### config.mk
export PLATFORM = ihp-sg13g2
export DESIGN_NAME = dmem_copier
export DESIGN_NICKNAME = d
export VERILOG_FILES = /design/src/rtl/dmem_copier_pkg.sv /design/src/rtl/dmem_copier.sv
export SDC_FILE = /design/constraint.sdc
export NUM_CORES = 1
export LEC_CHECK = 0
export ABC_AREA = 1
export BUFFER_PORTS_ARGS = -buffer_cell sg13g2_buf_4
export CAP_MARGIN = 20
export CORE_ASPECT_RATIO = 0.6
export CORE_UTILIZATION = 50
export CTS_CLUSTER_SIZE = 6
export DETAILED_ROUTE_END_ITERATION = 6
export GPL_ROUTABILITY_DRIVEN = 0
export PLACE_DENSITY = 0.85
export SLEW_MARGIN = 20
export SYNTH_ARGS = -nofsm -noshare
export SYNTH_HDL_FRONTEND = slang
export SYNTH_SLANG_ARGS = --single-unit
export TNS_END_PERCENT = 1
### constraint.sdc
create_clock -name clock -period 1.1 [get_ports clock]
set_clock_uncertainty 0.1 [all_clocks]
set_input_delay 0.11 -clock clock [delete_from_list [all_inputs] [get_ports clock]]
set_output_delay 0.11 -clock clock [all_outputs]
set_load 0.005 [all_outputs]
### src/rtl/dmem_copier_pkg.sv
// Shared types and constants for the dmem_copier block-copy engine.
package dmem_copier_pkg;

  typedef enum logic [1:0] {IDLE, READ, WRITE, FINISH} copier_state_t;

  localparam int WORD_BYTES = 4;

endpackage

### src/rtl/dmem_copier.sv
// dmem_copier: bus initiator that copies a block of words inside the data memory.
// Define FILL_MODE_EN to add the fill/fill_value ports that write a constant instead of copying.
module dmem_copier
  import dmem_copier_pkg::*;
#(
  parameter int Nloc  = 64,
  parameter int Dbits = 32,
  localparam int AW = $clog2(Nloc) + 2,
  localparam int CW = $clog2(Nloc) + 1
) (
  input  logic             clock,
  input  logic             reset,
  input  logic             start,
  input  logic [AW-1:0]    src_addr,
  input  logic [AW-1:0]    dst_addr,
  input  logic [CW-1:0]    count,
`ifdef FILL_MODE_EN
  input  logic             fill,
  input  logic [Dbits-1:0] fill_value,
`endif
  output logic             busy,
  output logic             done,
  output logic             mem_wr,
  output logic [AW-1:0]    mem_addr,
  output logic [Dbits-1:0] mem_din,
  input  logic [Dbits-1:0] mem_dout
);

  localparam logic [AW-1:0] ADDR_MASK = ~AW'(WORD_BYTES - 1);

  copier_state_t    r_state;
  copier_state_t    w_next_state;
  logic [AW-1:0]    r_src;
  logic [AW-1:0]    r_dst;
  logic [CW-1:0]    r_count;
  logic [Dbits-1:0] r_data;
  logic             w_start_fill;
  logic             w_fill_active;

`ifdef FILL_MODE_EN
  logic r_fill;
  assign w_start_fill  = fill;
  assign w_fill_active = r_fill;
`else
  assign w_start_fill  = 1'b0;
  assign w_fill_active = 1'b0;
`endif

  always_ff @(posedge clock) begin
    if (reset) begin
      r_state <= IDLE;
    end else begin
      r_state <= w_next_state;
    end
  end

  // Addresses wrap modulo the memory size because the registers are exactly AW bits wide.
  always_ff @(posedge clock) begin
    if (reset) begin
      r_src   <= '0;
      r_dst   <= '0;
      r_count <= '0;
      r_data  <= '0;
`ifdef FILL_MODE_EN
      r_fill  <= 1'b0;
`endif
    end else begin
      case (r_state)
        IDLE: begin
          if (start) begin
            r_src   <= src_addr & ADDR_MASK;
            r_dst   <= dst_addr & ADDR_MASK;
            r_count <= count;
`ifdef FILL_MODE_EN
            r_fill  <= fill;
            if (fill) begin
              r_data <= fill_value;
            end
`endif
          end
        end
        READ: begin
          r_data <= mem_dout;
        end
        WRITE: begin
          r_src   <= r_src + AW'(WORD_BYTES);
          r_dst   <= r_dst + AW'(WORD_BYTES);
          r_count <= r_count - CW'(1);
        end
        default: begin
        end
      endcase
    end
  end

  always_comb begin
    w_next_state = r_state;
    case (r_state)
      IDLE: begin
        if (start) begin
          if (count == '0) begin
            w_next_state = FINISH;
          end else if (w_start_fill) begin
            w_next_state = WRITE;
          end else begin
            w_next_state = READ;
          end
        end
      end
      READ: begin
        w_next_state = WRITE;
      end
      WRITE: begin
        if (r_count > CW'(1)) begin
          w_next_state = w_fill_active ? WRITE : READ;
        end else begin
          w_next_state = FINISH;
        end
      end
      FINISH: begin
        w_next_state = IDLE;
      end
      default: begin
        w_next_state = IDLE;
      end
    endcase
  end

  // Reset gates the outputs directly so a write in flight during the reset cycle never lands.
  always_comb begin
    busy     = 1'b0;
    done     = 1'b0;
    mem_wr   = 1'b0;
    mem_addr = '0;
    mem_din  = '0;
    if (!reset) begin
      case (r_state)
        READ: begin
          busy     = 1'b1;
          mem_addr = r_src;
        end
        WRITE: begin
          busy     = 1'b1;
          mem_wr   = 1'b1;
          mem_addr = r_dst;
          mem_din  = r_data;
        end
        FINISH: begin
          done = 1'b1;
        end
        default: begin
        end
      endcase
    end
  end

endmodule
Word-level counts from Yosys, hierarchy flattened
Cells that the tools add are included.
- register bits after elaboration: 57
- bits of input ports: 58
- add/sub/neg operators: 3
- order comparisons: 1
- equal/unequal tests: 4
- mux-type cells: 20
- reduce and logical (&&, ||, !) cells: 5
- operator list (operator ; count):
    $mux 32 ; 2
    $pmux 8 s2 ; 3
    $mux 8 ; 3
    $add 8x3->8 const B ; 2
    $pmux 7 s2 ; 1
    $pmux 2 s4 ; 1
    $gt 7x1->1 const B ; 1
    $logic_not 7->1 ; 1
    $mux 7 ; 1
    $sub 7x1->7 const B ; 1
    $mux 1 ; 6
    $mux 2 ; 3
    $eq 2x2->1 const B ; 2
    $eq 2x1->1 const B ; 1
    $logic_not 2->1 ; 1
    $ne 2x2->1 const B ; 1
    $reduce_and 2->1 ; 1
    $reduce_bool 2->1 ; 1
    $reduce_or 2->1 ; 1

Longest topological paths before layout
Gate-level depths: netlist of the first run.
- depth in word-level cells: 4
- depth in mapped cells: 8
- depth with buffers taken out: 8

Worst setup path before layout of the first run
No wires, ideal clock.
- kind: register -> register
- start: reg r_state[1]
- end: reg r_src[7]
- library setup time: 0.121 ns
- data arrival time: 0.754 ns
- data required time: 0.879 ns
- setup slack: 0.125 ns
- stages on the path, launching flop included: 7
- clock period less this slack: 0.975 ns
- cells stage by stage: dfrbpq_1 buf_8 nand2_2 nor3_1 nand2_1 a21oi_1 nor2b_1
- word-level cells in the longest chain between the ends: 3
- elaborated cells between the ends (all ways): 6
- classes of those cells: 2 x eq/ne; 1 x mux; 3 x reduce/logical
- ends and longest elaborated chain (item ; line ; RTL):
    start: declaration ; dmem_copier.sv:31 ; copier_state_t r_state;
    start signal: assignment ; dmem_copier.sv:53 ; r_state <= w_next_state;
    $eq 2x2->1 or $logic_not 2->1 (tied branches) ; dmem_copier.sv:68 ; case (r_state)
    $reduce_bool 2->1 (no source line) or $ne 2x2->1 (tied branches) ; -- ;
    $reduce_and 2->1 (no source line) ; -- ;
    end signal: assignment ; dmem_copier.sv:71 ; r_src <= src_addr & ADDR_MASK;
    end signal: assignment ; dmem_copier.sv:86 ; r_src <= r_src + AW'(WORD_BYTES);
    end: declaration ; dmem_copier.sv:33 ; logic [AW-1:0] r_src;
Parallel ways exist; a longest one is shown, timed or not.
A chain may end at the register's enable or synchronous reset.

Final worst setup path of the first run
- start: reg r_state[0]
- end: out mem_din[18]
- word-level cells in the longest chain between the ends: 3
- ends and longest elaborated chain (item ; line ; RTL):
    $eq 2x2->1 ; dmem_copier.sv:137 ; case (r_state)
    $mux 32 ; dmem_copier.sv:137 ;
    $mux 32 ; dmem_copier.sv:136 ; if (!reset) begin
    end: declaration ; dmem_copier.sv:25 ; output logic [Dbits-1:0] mem_din,
No other way between the ends.

==> results of run 1 <==
logic make-up (layout without fill, tap and decap cells):
kind of cell	Yosys count	after routing	share of synthesized area [%]
other	2	55	0.269
buffers and inverters	77	247	10.2
AND/OR/NAND/NOR	125	125	21.5
flip-flops	53	53	48.1
AO/OA/AOI/OAI	116	116	19.7
XOR/XNOR	1	1	0.269
worst paths after layout:
kind	cells past startpoint	to
setup / recovery	7	mem_din[18]
hold / removal	3	r_dst[4]
setup reg to reg	6	r_count[3]
hold reg to reg	2	r_count[2]
layout make-up:
type	instances	area share [%]
timing repair buffer	181	31.4
sequential	53	30.9
multi-input combinational	242	27.4
tie	55	4.75
inverter	54	3.69
clock buffer	9	1.55
clock inverter	3	0.194
per-stage QoR:
step           cell area (sq um)  total power, mW  cells  setup WS [ps]
6_report                    8410             4.31    597           -143
5_1_grt                     8410             4.45    597           -213
4_1_cts                     8330             4.29    597           -152
3_5_place_dp                7280             3.45    537           8.56
3_3_place_gp                7280             3.43    537           58.5
2_1_floorplan               5780             3.21    427            125
power groups by stage:
stage | clock network (mW) | registers, mW | logic [mW]
after global routing | 0.801 | 2.87 | 0.783
after detailed placement | 0 | 2.89 | 0.567
final | 0.729 | 2.86 | 0.723
after CTS | 0.741 | 2.85 | 0.690
after floorplan | 0 | 2.86 | 0.344
after global placement | 0 | 2.88 | 0.550
registers in the layout (all words and copies together) (netlist names):
register,count
r_state,2
r_count,7
r_data,32
r_src,6
r_dst,6
worst max-delay path: cells and delay by family, from the launching register on:
kind,cells,cell delay (ps)
AND/OR/NAND/NOR,3,250
buffers and inverters,4,350
flip-flops,1,200
cell usage in the layout, fill, tap and decap left out, drive strengths merged:
master and count:
nand4 2, dfrbpq 53, xnor2 1, tielo 2
a21oi 57, dlygate4sd3 42, nand3b 1, nor4 2
nand2 41, buf 148, nor2 20, nand3 12
nor3 3, o21ai 57, nor2b 39, nand2b 5
a221oi 2, inv 57, tiehi 53
routing by layer:
layer	GRT usage (%)	part of all wire (%)	wire [um]
Metal2	23.4	51	7040
Metal3	15.5	45	6210
Metal5	0	0.072	10
Metal4	0.0229	4.3	599
repair_timing:
item	4_1_cts	5_1_grt
resized for setup	30	18
setup buffers	6	0
hold buffers	42	0
hold endpoints to repair	40	0
pin swaps	3	3
endpoints found under the setup margin	41	67
==> flow_summary.ini, run 1 <==
[floorplan]
ios = 101
core_sq_mm = 0.0101
die_w_um = 169
n_tap_cell = 0
die_y_um = 115
dieArea_sq_mm = 0.0195
start_util_pct = 53.5
num_rows = 20

[global_routing]
grt_max_degree = 9
track_usage_pct = 9.53
antenna_found_initial = 0
first_global_vias = 3260
grt_pass1_wl_um = 21500
grt.overflow.total = 0

[clock_tree]
cts-root-buf = buf_4
cts_tree = done
clk_pin_slew_ps = 50
numCtsBuffers = 9
clk_latency_ps = 240
cts_buffer_depth = 2
htree_levels = 3
cts_num_sinks = 53

[timing]
hold_violations = 0
grt_setup_unrepaired = yes
fin_setup_tns_ps = -4770
relSlewSlack_pct = 91.5
whs_ps = 25.4
drv_fanout = 0
max_freq_mhz = 804
setup_viol = 45
worst_slack_ps = -143
min_period_ps = 1240
finalCritPeriodShare_pct = 113
worst_pin_slew_ps = 213
final_max_slew_viol_count = 0

[setup_path]
cpMaxStageDelayCell = dfrbpq_2
start_kind = flip-flop
cp_max_fo = 6
crit_arrival_ps = 1030
critical_path_class = reg2out
worstPathCellList = inv_4 -> nand2_2 -> nor2_2 -> inv_4 -> buf_8 -> nor2b_2 -> buf_4
reg2reg_slack_ps = -30
cp.required_ps = 890
rr_startpoint = r_state[1]
timing.critical_path.mode_cell = inv_4
end_kind = output pin
timing.critical_path.from = r_state[0]
slowest_delay_ps = 200

[run_status]
status = finished with violations
failed_checks = setup timing

[placement]
port_buffers = 94
place_hpwl_um = 9920

[pwr]
ir_worst_vdd_mv = 5.40
clockPowerShare_pct = 16.9
seqPwrFrac_pct = 66.3
power.switching_mw = 0.805
power_density_mw_per_mm2 = 513
p_int_mw = 3.51
power_frac_comb_pct = 16.8
switching_share_pct = 18.7
p_leak_nw = 188

[layout]
drive_gt1_share_pct = 30.8
n_fill_cell = 367
utilization_pct = 83.3
syn_to_final_growth_pct = 55.8
multi_input_area_sq_mm = 0.00231
fin_nets = 654
regArea_sq_mm = 0.00260
diodes = 0

[hold_path]
min_path_type = in2reg
hp-start = dst_addr[4]

[synth]
synthTopCellsByCount = a21oi_1, o21ai_1, dfrbpq_1
syn-mean-instance-area_sq_um = 14.4
synth_flop_cell = dfrbpq_1
synth_top_area_share_pct = 48.1
netlist-cell-type-count = 26
netlist_instances = 374
synth_area_sq_mm = 0.00540
ys_seq_area_share_pct = 48.1
synth.largest_area_cell = dfrbpq_1
yosysWarningCount = 1
ys_ff_latch = 53
synthTopCellsByArea = dfrbpq_1, a21oi_1, o21ai_1

[routing]
firstDrtPassIters = 4
drt_iter0_markers = 187
wl_per_cell_um = 23.2
vias = 3193
via_per_inst = 5.35
drcViolationCount = 0
drt-total-wl_um = 13900
ant_nets = 0

[run]
maxCapViolations = 0
(Power assumes the default switching activity.)
==> run 2, diff against run 1 <==
--- a/config.mk
+++ b/config.mk
@@ -5,7 +5,7 @@
 export SDC_FILE = /design/constraint.sdc
 export NUM_CORES = 1
 export LEC_CHECK = 0
-export ABC_AREA = 1
+export ABC_AREA = 0
 export BUFFER_PORTS_ARGS = -buffer_cell sg13g2_buf_4
 export CAP_MARGIN = 20
 export CORE_ASPECT_RATIO = 0.6
@@ -13,7 +13,7 @@
 export CTS_CLUSTER_SIZE = 6
 export DETAILED_ROUTE_END_ITERATION = 6
 export GPL_ROUTABILITY_DRIVEN = 0
-export PLACE_DENSITY = 0.85
+export PLACE_DENSITY = 0.86
 export SLEW_MARGIN = 20
 export SYNTH_ARGS = -nofsm -noshare
 export SYNTH_HDL_FRONTEND = slang
==> flow_summary.ini, run 2 <==
[run_status]
status = finished with violations
failed_checks = setup timing

[pwr]
power_density_mw_per_mm2 = 502
p_total_mw = 4.15
seqPwrFrac_pct = 67.6
clockPowerShare_pct = 17.6
power_frac_comb_pct = 14.7
p_int_mw = 3.39
power.switching_mw = 0.764
switching_share_pct = 18.4
ir_worst_vdd_mv = 5.41
p_leak_nw = 174

[layout]
fin_area_sq_mm = 0.00827
largest_reg_flops = 32
syn_to_final_growth_pct = 57.8
final_common_cell = buf_4
layout_common_cells = buf_4, nand2_1, tiehi
largest_registers = r_data x32, r_count x7
n_fill_cell = 408
top_register = r_data
final_cells = 589
drive_gt1_share_pct = 23.3
diodes = 0
fin_nets = 646

[timing]
final_max_slew_viol_count = 0
worst_slack_ps = -161
worst_pin_slew_ps = 202
drv_fanout = 0
min_period_ps = 1260
grt_setup_unrepaired = yes
setup_viol = 44
max_freq_mhz = 793
relSlewSlack_pct = 91.9
hold_violations = 0
finalCritPeriodShare_pct = 115

[floorplan]
core_sq_mm = 0.00994
num_rows = 20
die_y_um = 114
n_tap_cell = 0
ios = 101
dieArea_sq_mm = 0.0191
start_util_pct = 52.7
die_w_um = 167

[global_routing]
grt_max_degree = 9
antenna_found_initial = 0
grt_pass1_wl_um = 20800
grt.overflow.total = 0
track_usage_pct = 9.59
first_global_vias = 3236

[routing]
vias = 3169
via_per_inst = 5.38
drt_iter0_markers = 236
firstDrtPassIters = 4
drcViolationCount = 0
routed-wl-metal3_um = 6220
metal4WireLength_um = 524
metal2_length_um = 6680
wl_per_cell_um = 22.8
ant_nets = 0
drt-total-wl_um = 13400

[run]
maxCapViolations = 0

[placement]
port_buffers = 94
post_dp_cell_area_sq_mm = 0.00726
dp_slack_ps = -25.6
dp_cells = 532
place_hpwl_um = 10200

[synth]
netlist_instances = 349
ys_seq_area_share_pct = 49.5
yosysWarningCount = 1
synth_area_sq_mm = 0.00524
synth_top_area_share_pct = 49.5
synth.largest_area_cell = dfrbpq_1
synth_flop_cell = dfrbpq_1
netlist-cell-type-count = 34
ys_ff_latch = 53
synthTopCellsByArea = dfrbpq_1, nand2_1, a21oi_1
syn-mean-instance-area_sq_um = 15.0
synthTopCellsByCount = nand2_1, dfrbpq_1, a21oi_1
post-synth-top-count-cell = nand2_1

[hold_path]
min_path_type = in2reg

[clock_tree]
cts_tree = done
numCtsBuffers = 9
cts_buffer_depth = 2
cts_num_sinks = 53
cts-root-buf = buf_4
clk_latency_ps = 240
htree_levels = 3
clk_pin_slew_ps = 50

[setup_path]
critical_path_class = reg2out
end_kind = output pin
start_kind = flip-flop
cp.required_ps = 890
crit_arrival_ps = 1050
cp_max_fo = 8
## run 2: path summary, 6_finish.rpt
path                    from    endpoint  slack, ps  cells past startpoint
setup / recovery  r_state[0]  mem_din[4]       -160                      6
hold reg to reg   r_data[16]  r_data[16]        200                      2
hold / removal      count[6]  r_count[6]         20                      3
setup reg to reg  r_state[1]    r_src[7]        -50                      5
## run 2: per-layer routing
metal	vias up	part of all wire (%)	track usage (%)
Metal1	1653	-	-
Metal3	97	46	15.7
Metal5	-	0	0
Metal4	0	3.9	0
Metal2	1419	50	23.8
## run 2: cells by family (layout without fill, tap and decap cells)
kind of cell / Yosys count / count (layout) / share of synthesized area (%)
and+or+nand+nor: 179 / 179 / 29.1
AOI/OAI and AO/OA: 77 / 77 / 14.6
DFF: 53 / 53 / 49.5
buffers and inverters: 34 / 221 / 5.16
other: 2 / 55 / 0.277
xor gates and xnor gates: 2 / 2 / 0.554
muxes: 2 / 2 / 0.692
## run 2: power by group through the flow
stage                     Sequential [mW]  Clock (mW)  Combinational [mW]
after floorplan                      2.82           0               0.256
after global placement               2.83           0               0.469
after detailed placement             2.84           0               0.484
after CTS                            2.80       0.748               0.584
after global routing                 2.81       0.815               0.666
final                                2.81       0.732               0.612
## run 2: timing repair
item	4_1_cts	5_1_grt
setup endpoints to repair	58	84
gates cloned	0	0
resized for setup	15	12
setup buffers	7	1
hold endpoints to repair	36	1
hold buffers	36	1
pin swaps	6	5
## run 2: per-stage QoR
stage	TNS (ps)	util (%)	hold WS, ps
2_1_floorplan	0	-	116
4_1_cts	-5620	82.2	3.26
3_3_place_gp	-19.5	73.1	180
6_report	-5300	83.2	15.7
5_1_grt	-9260	83.2	12.7
3_5_place_dp	-76.2	73.1	185
## run 2: cell type report
type                    count  area, sq um  area share, %
tie cells                  55          399           4.83
clock inverters             3         16.3          0.197
multi-input cells         260         2400           29.0
repair buffers            201         2690           32.5
inverters                   8         43.5          0.526
flip-flops and latches     53         2600           31.4
clock buffers               9          131           1.58
## run 2: critical path, cell delays in order, from the launching register on
cell      delay, ps
dfrbpq_2        200
nand2b_2        120
nor2_2          110
buf_8           110
buf_8            70
and2_1          100
buf_4           100
